**src/rtl/register_file.sv**
```systemverilog
// Two-read / one-write general-purpose register file; x0 reads as zero.
// Optional write-first forwarding on the read ports when REGFILE_BYPASS_EN is defined.
module register_file #(
  parameter int DATA_WIDTH = 20,
  parameter int REG_NUMBER = 5
) (
  input  logic                  clk,
  input  logic                  rst,
  input  logic [REG_NUMBER-1:0] rs1,
  input  logic [REG_NUMBER-1:0] rs2,
  input  logic [REG_NUMBER-1:0] rd,
  input  logic                  reg_write,
  input  logic [DATA_WIDTH-1:0] data_rd,
  output logic [DATA_WIDTH-1:0] data_rs1,
  output logic [DATA_WIDTH-1:0] data_rs2
);

  localparam int NUM_REGS = 2 ** REG_NUMBER;

  logic [NUM_REGS-1:0][DATA_WIDTH-1:0] regs_q, regs_d;
  logic                                wr_en;

  assign wr_en = reg_write && (rd != '0);

  always_comb begin
    regs_d = regs_q;
    if (rst) begin
      regs_d = '0;
    end else if (wr_en) begin
      regs_d[rd] = data_rd;
    end
    // x0 is never stored, so it cannot be corrupted by any write path
    regs_d[0] = '0;
  end

  always_ff @(posedge clk) begin
    regs_q <= regs_d;
  end

  always_comb begin
    data_rs1 = regs_q[rs1];
    data_rs2 = regs_q[rs2];
`ifdef REGFILE_BYPASS_EN
    // Forwarding is held off during reset so the ports show the cleared file
    if (!rst && wr_en && (rs1 == rd)) data_rs1 = data_rd;
    if (!rst && wr_en && (rs2 == rd)) data_rs2 = data_rd;
`endif
  end

endmodule

```
**config.mk**
```make
export PLATFORM = ihp-sg13g2
export DESIGN_NAME = register_file
export DESIGN_NICKNAME = d
export VERILOG_FILES = /design/src/rtl/register_file.sv
export SDC_FILE = /design/constraint.sdc
export NUM_CORES = 2
export LEC_CHECK = 0
export CORE_MARGIN = 24
export CORE_UTILIZATION = 56
export DETAILED_ROUTE_END_ITERATION = 10
export DONT_BUFFER_PORTS = 1
export PLACE_DENSITY = 0.82
export SYNTH_ARGS = -nofsm -noshare
export SYNTH_HDL_FRONTEND = slang
export SYNTH_SLANG_ARGS = --single-unit
```
**constraint.sdc**
```tcl
create_clock -name clk -period 1.8 [get_ports clk]
set_clock_uncertainty 0.15 [all_clocks]
set_input_delay 0.18 -clock clk [delete_from_list [all_inputs] [get_ports clk]]
set_output_delay 0.18 -clock clk [all_outputs]
set_load 0.01 [all_outputs]
```
**ihp-sg13g2_excerpts/config.mk**
```make
# Excerpt of ihp-sg13g2/config.mk
# A value set with ?= is a default, which the design's own settings replace.
export DONT_USE_CELLS += \
sg13g2_lgcp_1 \
sg13g2_sighold \
sg13g2_slgcp_1 \
sg13g2_dfrbp_2
export CORE_MARGIN ?= 17.5
export PLACE_DENSITY ?= 0.65
export MIN_ROUTING_LAYER    ?= Metal2
export MAX_ROUTING_LAYER    ?= Metal5
```
**ihp-sg13g2_excerpts/tech.lef**
```lef
# Excerpt of ihp-sg13g2/lef/sg13g2_tech.lef
LAYER Metal2
  TYPE ROUTING ;
  DIRECTION VERTICAL ;
  PITCH 0.48 ;
  WIDTH 0.20 ;
END Metal2
LAYER Metal3
  TYPE ROUTING ;
  DIRECTION HORIZONTAL ;
  PITCH 0.42 ;
  WIDTH 0.20 ;
END Metal3
LAYER Metal4
  TYPE ROUTING ;
  DIRECTION VERTICAL ;
  PITCH 0.48 ;
  WIDTH 0.20 ;
END Metal4
LAYER Metal5
  TYPE ROUTING ;
  DIRECTION HORIZONTAL ;
  PITCH 0.42 ;
  WIDTH 0.20 ;
END Metal5
# Excerpt of ihp-sg13g2/lef/sg13g2_stdcell.lef
SITE CoreSite
  CLASS CORE ;
  SIZE 0.48 BY 3.78 ;
END CoreSite
```
**ihp-sg13g2_excerpts/setRC.tcl**
```tcl
# Excerpt of ihp-sg13g2/setRC.tcl
# Resistance in kohm and capacitance in pF, per um of wire. Final timing uses extracted values instead.
set_layer_rc -layer Metal2 -resistance 2.53519E-03 -capacitance 1.69121E-04
set_layer_rc -layer Metal3 -resistance 1.54329E-03 -capacitance 1.82832E-04
set_layer_rc -layer Metal4 -resistance 6.31424E-04 -capacitance 1.66454E-04
set_layer_rc -layer Metal5 -resistance 6.84051E-04 -capacitance 8.57431E-05
set_wire_rc -signal -resistance 2.07259E-03 -capacitance 1.73072E-04
set_wire_rc -clock -resistance 2.48603E-03 -capacitance 1.44812E-04
```
**ihp-sg13g2_excerpts/cells.lib**
```liberty
/* Parts of the Liberty data used for synthesis and timing (excerpt, values as in the source). It
   holds, for a selection of cell families, the type with the most instances after synthesis. Some
   cells of the worst setup path after layout are included. Delay tables are given for some arcs of
   that path, cut to the rows and columns near its slews and loads. Of an arc's conditions, only
   those that set its delay on the path are kept. Everything else is left out. */
/* ihp-sg13g2/lib/sg13g2_stdcell_typ_1p20V_25C.lib */
library (sg13g2_stdcell_typ_1p20V_25C) {
  delay_model : table_lookup;
  capacitive_load_unit (1,pf);
  leakage_power_unit : "1pW";
  time_unit : "1ns";
  voltage_unit : "1V";
  input_threshold_pct_fall : 50;
  input_threshold_pct_rise : 50;
  nom_temperature : 25;
  nom_voltage : 1.2;
  output_threshold_pct_fall : 50;
  output_threshold_pct_rise : 50;
  slew_lower_threshold_pct_fall : 20;
  slew_lower_threshold_pct_rise : 20;
  slew_upper_threshold_pct_fall : 80;
  slew_upper_threshold_pct_rise : 80;
  operating_conditions (sg13g2_stdcell_typ_1p20V_25C) {
    process : 1;
    temperature : 25;
    voltage : 1.2;
  }
  lu_table_template (TIMING_DELAY_7x7ds1) {
    variable_1 : input_net_transition;
    variable_2 : total_output_net_capacitance;
  }
  cell (sg13g2_a21oi_1) {
    area : 9.072;
    cell_leakage_power : 114.477;
    pin (Y) {
      direction : "output";
      function : "!((A1*A2)+B1)";
      max_capacitance : 0.3;
    }
    pin (A1) {
      direction : "input";
      capacitance : 0.00301392;
    }
    pin (A2) {
      direction : "input";
      capacitance : 0.00304949;
    }
    pin (B1) {
      direction : "input";
      capacitance : 0.00287829;
    }
  }
  cell (sg13g2_a21oi_2) {
    area : 14.5152;
    pin (Y) {
      direction : "output";
      function : "!((A1*A2)+B1)";
      max_capacitance : 0.6;
      timing () {
        related_pin : "B1";
        timing_sense : negative_unate;
        timing_type : combinational;
        when : "(A1 * !A2)";
        cell_fall (TIMING_DELAY_7x7ds1) {
          index_1 ("0.174, 0.3294, 0.6408");
          index_2 ("0.001, 0.0468");
          values ( \
            "0.0497939, 0.154382", \
            "0.0622819, 0.205823", \
            "0.0789811, 0.281389" \
          );
        }
      }
    }
    pin (A1) {
      direction : "input";
      capacitance : 0.00581304;
    }
    pin (A2) {
      direction : "input";
      capacitance : 0.00608028;
    }
    pin (B1) {
      direction : "input";
      capacitance : 0.00564011;
    }
  }
  cell (sg13g2_buf_2) {
    area : 9.072;
    pin (X) {
      direction : "output";
      function : "A";
      max_capacitance : 0.6;
      timing () {
        related_pin : "A";
        timing_sense : positive_unate;
        timing_type : combinational;
        cell_rise (TIMING_DELAY_7x7ds1) {
          index_1 ("0.0966, 0.174, 0.3294");
          index_2 ("0.001, 0.0468, 0.078");
          values ( \
            "0.0935084, 0.164723, 0.20844", \
            "0.117733, 0.190429, 0.234213", \
            "0.152792, 0.229717, 0.272788" \
          );
        }
      }
    }
    pin (A) {
      direction : "input";
      capacitance : 0.00261926;
    }
  }
  cell (sg13g2_dfrbpq_1) {
    area : 48.9888;
    cell_leakage_power : 510.516;
    pin (Q) {
      direction : "output";
      function : "IQ";
      max_capacitance : 0.3;
      timing () {
        related_pin : "CLK";
        timing_sense : non_unate;
        timing_type : rising_edge;
        cell_rise (TIMING_DELAY_7x7ds1) {
          index_1 ("0.0186, 0.0966");
          index_2 ("0.001, 0.0234");
          values ( \
            "0.156312, 0.221556", \
            "0.193883, 0.259702" \
          );
        }
      }
    }
    pin (CLK) {
      direction : "input";
      capacitance : 0.00276968;
    }
    pin (D) {
      direction : "input";
      capacitance : 0.00141962;
    }
    pin (RESET_B) {
      direction : "input";
      capacitance : 0.00508666;
    }
    ff (IQ,IQN) {
      clear : "RESET_B'";
      clocked_on : "CLK";
      next_state : "D";
    }
  }
  cell (sg13g2_mux4_1) {
    area : 38.1024;
    cell_leakage_power : 464.975;
    pin (X) {
      direction : "output";
      function : "(A0*(!S0*!S1))+(A1*(S0*!S1))+(A2*(!S0*S1))+(A3*(S0*S1))";
      max_capacitance : 0.3;
      timing () {
        related_pin : "A0";
        timing_sense : positive_unate;
        timing_type : combinational;
        cell_rise (TIMING_DELAY_7x7ds1) {
          index_1 ("0.0186, 0.0966");
          index_2 ("0.001, 0.0234, 0.039");
          values ( \
            "0.137493, 0.217175, 0.262142", \
            "0.170446, 0.250263, 0.295247" \
          );
        }
      }
    }
    pin (A0) {
      direction : "input";
      capacitance : 0.0027824;
    }
    pin (A1) {
      direction : "input";
      capacitance : 0.00275974;
    }
    pin (A2) {
      direction : "input";
      capacitance : 0.00278105;
    }
    pin (A3) {
      direction : "input";
      capacitance : 0.00284281;
    }
    pin (S0) {
      direction : "input";
      capacitance : 0.00824878;
    }
    pin (S1) {
      direction : "input";
      capacitance : 0.00501805;
    }
  }
  cell (sg13g2_nand2_1) {
    area : 7.2576;
    cell_leakage_power : 81.2456;
    pin (Y) {
      direction : "output";
      function : "!(A*B)";
      max_capacitance : 0.3;
    }
    pin (A) {
      direction : "input";
      capacitance : 0.00288593;
    }
    pin (B) {
      direction : "input";
      capacitance : 0.00297812;
    }
  }
  cell (sg13g2_nor2b_1) {
    area : 9.072;
    pin (Y) {
      direction : "output";
      function : "!(A+!B_N)";
      max_capacitance : 0.3;
      timing () {
        related_pin : "A";
        timing_sense : negative_unate;
        timing_type : combinational;
        cell_fall (TIMING_DELAY_7x7ds1) {
          index_1 ("0.0186, 0.0966");
          index_2 ("0.001, 0.0234");
          values ( \
            "0.0218649, 0.0737125", \
            "0.0430792, 0.119788" \
          );
        }
      }
    }
    pin (A) {
      direction : "input";
      capacitance : 0.00292348;
    }
    pin (B_N) {
      direction : "input";
      capacitance : 0.00226593;
    }
  }
  cell (sg13g2_o21ai_1) {
    area : 9.072;
    pin (Y) {
      direction : "output";
      function : "!((A1+A2)*B1)";
      max_capacitance : 0.3;
      timing () {
        related_pin : "A1";
        timing_sense : negative_unate;
        timing_type : combinational;
        cell_rise (TIMING_DELAY_7x7ds1) {
          index_1 ("0.0186, 0.0966");
          index_2 ("0.001, 0.0234, 0.039");
          values ( \
            "0.0668415, 0.223627, 0.330984", \
            "0.0953483, 0.256032, 0.363672" \
          );
        }
      }
    }
    pin (A1) {
      direction : "input";
      capacitance : 0.00337155;
    }
    pin (A2) {
      direction : "input";
      capacitance : 0.0033406;
    }
    pin (B1) {
      direction : "input";
      capacitance : 0.00320963;
    }
  }
}
```
## Yosys cells after proc, flatten, opt, wreduce, memory -nomap -nowiden

Cells that the tools add are included.

- Logic and storage cells: 45
- Register bits after elaboration: 620
- Output and inout port bits: 40
- Input bits: 38

- Muxes and demuxes: 7
- Reduce and logical (&&, ||, !) cells: 3
- Magnitude comparators: 4

Operator list:

| operator | number |
|---|---|
| bitwise mux 640 bit | 1 |
| binary-select mux 20 bit (select 5 bit) | 2 |
| demux 20 bit (select 5 bit) | 1 |
| two-way mux 20 bit | 3 |
| < comparator 5 x 6 -> 1 bit (second input constant) | 3 |
| greater-or-equal comparator 5 x 1 -> 1 bit (second input constant) | 1 |
| nonzero test 5 bit | 1 |
| logical AND 1 bit | 2 |

## Longest topological paths before layout

- Depth in word-level cells: 5
- Depth in mapped cells: 10
- Gate-level depth less buffers: 5

## Least setup slack after synthesis

OpenSTA, ideal clock, no wires.

- Kind: input to output
- From: input rs2[0]
- To: output data_rs2[0]
- Path slack: 395 ps
- Data required time: 1470 ps
- Cell stages on the path: 7
- Arrival time: 1075 ps
- Cell sequence: buf_8 -> buf_8 -> buf_4 -> mux4_1 -> mux4_1 -> a22oi_1 -> o21ai_1

- Cells in the longest elaborated chain, start to end: 2

RTL lines:

| what | line | text |
|---|---|---|
| start, declared | 10 | `input logic [REG_NUMBER-1:0] rs2,` |
| binary-select mux 20 bit (select 5 bit) | 42 | `data_rs2 = regs_q[rs2];` |
| two-way mux 20 bit (implied by the code) | 42 |  |
| end, declared | 15 | `output logic [DATA_WIDTH-1:0] data_rs2` |

Every way passes these cells. The select of a mux whose other input is x is not followed.

## Worst setup path in the final report

- From: register regs_q[34] (netlist name)
- To: output data_rs2[14]

- Cells in the longest elaborated chain, start to end: 2

RTL lines:

| what | line | text |
|---|---|---|
| start, declared | 20 | `logic [NUM_REGS-1:0][DATA_WIDTH-1:0] regs_q, regs_d;` |
| start signal, assigned | 37 | `regs_q <= regs_d;` |
| binary-select mux 20 bit (select 5 bit) | 42 |  |
| two-way mux 20 bit (implied by the code) | 42 |  |

Every way passes these cells. The select of a mux whose other input is x is not followed.

## Use of the excerpt's cells after synthesis

Cells by type:

| cell type | number | area of all instances (µm²) |
|---|---|---|
| nand2_1 | 1246 | 9043.0 |
| dfrbpq_1 | 620 | 30373.1 |
| a21oi_1 | 617 | 5597.4 |
| mux4_1 | 274 | 10440.1 |
| buf_2 | 93 | 843.7 |
| o21ai_1 | 65 | 589.7 |
| a21oi_2 | 20 | 290.3 |
| nor2b_1 | 19 | 172.4 |
| types not in the excerpt (28) | 783 | 10831.4 |
| all cells | 3737 | 68181.0 |

## Slew, load and delay along the final worst setup path

Extracted parasitics: loads include the wires, and delays are computed at the effective capacitance, not at the whole load.

- Kind: register to output
- Launch clock arrival: 0.3422 ns

Arcs:

| cell type | arc | transitions | input wire delay (ns) | input transition (ns) | fanout | load capacitance (pF) | cell delay (ns) |
|---|---|---|---|---|---|---|---|
| dfrbpq_1 | CLK->Q | rise->rise | 0.0000 | 0.0256 | 3 | 0.0188 | 0.2113 |
| mux4_1 | A0->X | rise->rise | 0.0002 | 0.0838 | 1 | 0.0064 | 0.1842 |
| nor2b_1 | A->Y | rise->fall | 0.0001 | 0.0513 | 1 | 0.0034 | 0.0376 |
| nor3_1 | B->Y | fall->rise | 0.0000 | 0.0338 | 1 | 0.0160 | 0.2097 |
| a21oi_2 | B1->Y | rise->fall | 0.0004 | 0.2332 | 1 | 0.0075 | 0.0715 |
| o21ai_1 | A1->Y | fall->rise | 0.0001 | 0.0678 | 1 | 0.0286 | 0.2791 |
| buf_2 | A->X | rise->rise | 0.0013 | 0.3049 | 1 | 0.0072 | 0.1576 |
| buf_4 | A->X | rise->rise | 0.0001 | 0.0388 | 1 | 0.0151 | 0.0931 |

- Arrival time: 1.5887 ns
- Data required time: 1.4700 ns
- Path slack: -0.1187 ns

==> results.toml <==
[outcome]
status = "finished, violations left"
violations = "hold timing, fanout limit, setup timing"

[layout]
largest_reg_flops = 620
drive_gt1_share_pct = 7.51
instances_no_fill = 4449
top_register = "regs_q"
diodes = 0
largest_registers = "regs_q: 620 flops"
syn2layout_area_growth_pct = 10.9
finalInstanceArea_um2 = 75600
final_nets = 4486

[global_routing]
grt_usage_pct = 12.9
antenna_found_initial = 0
grt_pass1_vias = 29200
grt_max_degree = 468
grt-ovfl-total = 0
grt_pass1_wl_mm = 237

[place]
placed_cell_area_um2 = 69400
dp_hpwl_mm = 106
post-place-cells = 4186
io_buffers = 0
gp_congestion = 0.502

[worst_setup_path]
path_delay_family = "compound AO/OA/AOI/OAI gates"
r2r_slack_ps = 780
cp_max_fo = 3
r2r_cells = 3
slowest_delay_ps = 280
path_cells = "mux4_1 -> nor2b_1 -> nor3_1 -> a21oi_2 -> o21ai_1 -> buf_2 -> buf_4"
r2r_end = "regs_q[68]$_SDFFE_PP0P_"
critPathRequiredTime_ps = 1470
crit_arrival_ps = 1590
path_buf_inv = 2
critPathKind = "reg -> out"
cp-end-kind = "primary output"
crit_path_top_delay_cell = "o21ai_1"
r2r_start = "regs_q[68]$_SDFFE_PP0P_"
start_kind = "flop"

[die]
pin_count = 78
initial_utilization_pct = 56.9
core_area_um2 = 120000
nWellTaps = 0
num_rows = 91
die_x_um = 397
fp.dieH_um = 397
dieArea_um2 = 158000

[cts]
htree_levels = 4
clk_pin_slew_ps = 30
cts_buffers = 95
cts_tree = "built"
cts_root_buf = "buf_16"
clk_latency_ps = 340
cts_max_path_buffers = 3
cts.sinks = 620

[synth]
synth_comb_area_leader = "multiplexers"
netlist_top_cells_area = "dfrbpq_1, mux4_1, nand2_1"
synth.top_cell.area_share_pct = 44.5
syn_area_um2 = 68200
seq_area_frac_synth_pct = 44.5
synth-compound-area-share_pct = 11.2
netlist-cell-type-count = 36
synth_xor_area_share_pct = 0
synthCells = 3737
ys_warn_count = 1
synthSimpleGateAreaFrac_pct = 15.9
synth.area.mux_share_pct = 19.3
synth_flop_cell = "dfrbpq_1"
synth_area_per_cell_um2 = 18.2
synthTopCellsByCount = "nand2_1, dfrbpq_1, a21oi_1"
ys_ff_latch = 620
yosys.area.top_type = "dfrbpq_1"
synth.most_common_cell = "nand2_1"

[drt]
wl_metal3_mm = 74.5
routedWlPerCell_um = 37.6
drc = 0
wl_metal4_mm = 14.2
top_layer = "Metal5"
drt_iter0_drc = 3030
ant_nets = 0
avgViaCountPerCell = 7.05
wl_metal2_mm = 78.4
via_count = 31400
routed_wl_mm = 167
drt_first_pass_iters = 7

[power]
ir_worst_vdd_mv = 20.6
power_mw = 32.7
pwr_density_cell_nw_per_um2 = 433
power.leakage_nw = 3220

[min_path]
hp-class = "in -> reg"
hp-start = "rst"
hold-path-cell-count = 1
whs_endpoint = "regs_q[87]$_SDFFE_PP0P_"

[sta]
slew_viol_final = 0
rsz0062_at_grt = "true"
worst_slack_ps = -119
drv_fanout = 2
timing.slew.headroom_pct = 66.4
finalSetupTns_ps = -119
setup_violations = 1
final_hold_viol_count = 94
hold_slack_ps = -160
period_share_pct = 107
worst_pin_slew_ps = 843
period_minus_slack_ps = 1920
fmaxAchievable_ghz = 0.521

[flow_run]
cap_violations = 0
==> cell usage in the layout, fill, tap and decap left out, drive strengths merged <==
master,count
a21o,6
a21oi,637
a221oi,29
a22oi,62
and2,6
and4,1
buf,502
dfrbpq,620
dlygate4sd2,1
dlygate4sd3,39
inv,5
mux2,149
mux4,274
nand2,1267
nand2b,17
nand3,14
nand3b,2
nand4,11
nor2,50
nor2b,20
nor3,12
nor4,6
o21ai,65
or2,34
tiehi,620
==> repair_timing <==
action	in CTS	in global routing
hold buffers	40	1
setup buffers	2	0
hold endpoints to repair	620	26
pin swaps	21	24
cloned	0	0
gates resized for setup	15	27
setup endpoints to repair	30	159
==> report_power, final <==
group / switching [mW] / total (mW) / internal [mW]
sequential: 0.0523 / 18.8 / 18.8
clock: 4.26 / 12.1 / 7.83
combinational: 0.778 / 1.77 / 0.989
total: 5.09 / 32.7 / 27.6
==> worst register-to-register path: cells and delay by family (launching register included) <==
kind	cells	stage delay [ps]
compound gates	1	70
buf+inv	1	390
simple gates	1	70
flops	1	200
==> per-layer routing <==
layer   GRT usage [%]  up-vias
Metal4          0.856       39
Metal3           20.6     1797
Metal2           31.3    15000
Metal1              -    14500
Metal5        0.00214        -
==> logic make-up (layout without fill, tap and decap cells) <==
family,Yosys count,in the layout
multiplexers,423,423
other,1,620
AO/OA/AOI/OAI,799,799
AND/OR/NAND/NOR,1440,1440
flip-flops,620,620
buffers and inverters,454,547
==> how the worst max path moves through the flow <==
stage / from / to / cells after the start
2_1_floorplan: rs2[0] / data_rs2[0] / 7
3_3_place_gp: rs2[0] / data_rs2[14] / 7
3_5_place_dp: rs2[0] / data_rs2[17] / 6
4_1_cts: rs2[0] / data_rs2[14] / 7
5_1_grt: rs2[0] / data_rs2[14] / 7
6_report: regs_q[34]$_SDFFE_PP0P_ / data_rs2[14] / 7
==> metrics by stage <==
stage | setup WS, ps | utilization, %
CTS | -379 | 62.2
global route | -734 | 63.1
finish | -119 | 63.1
global placement | -343 | 57.9
floorplan | 395 | -
detailed placement | -399 | 57.9
==> cell type report <==
cell class / count / area, um^2
tie: 620 / 4500
multi-input combinational: 2662 / 31800
sequential: 620 / 30400
clock buffer: 97 / 4400
fill: 5621 / 44300
clock inverter: 1 / 10.9
timing repair buffer: 445 / 4500
inverter: 4 / 23.6
Power figures use the tool's default switching activity.
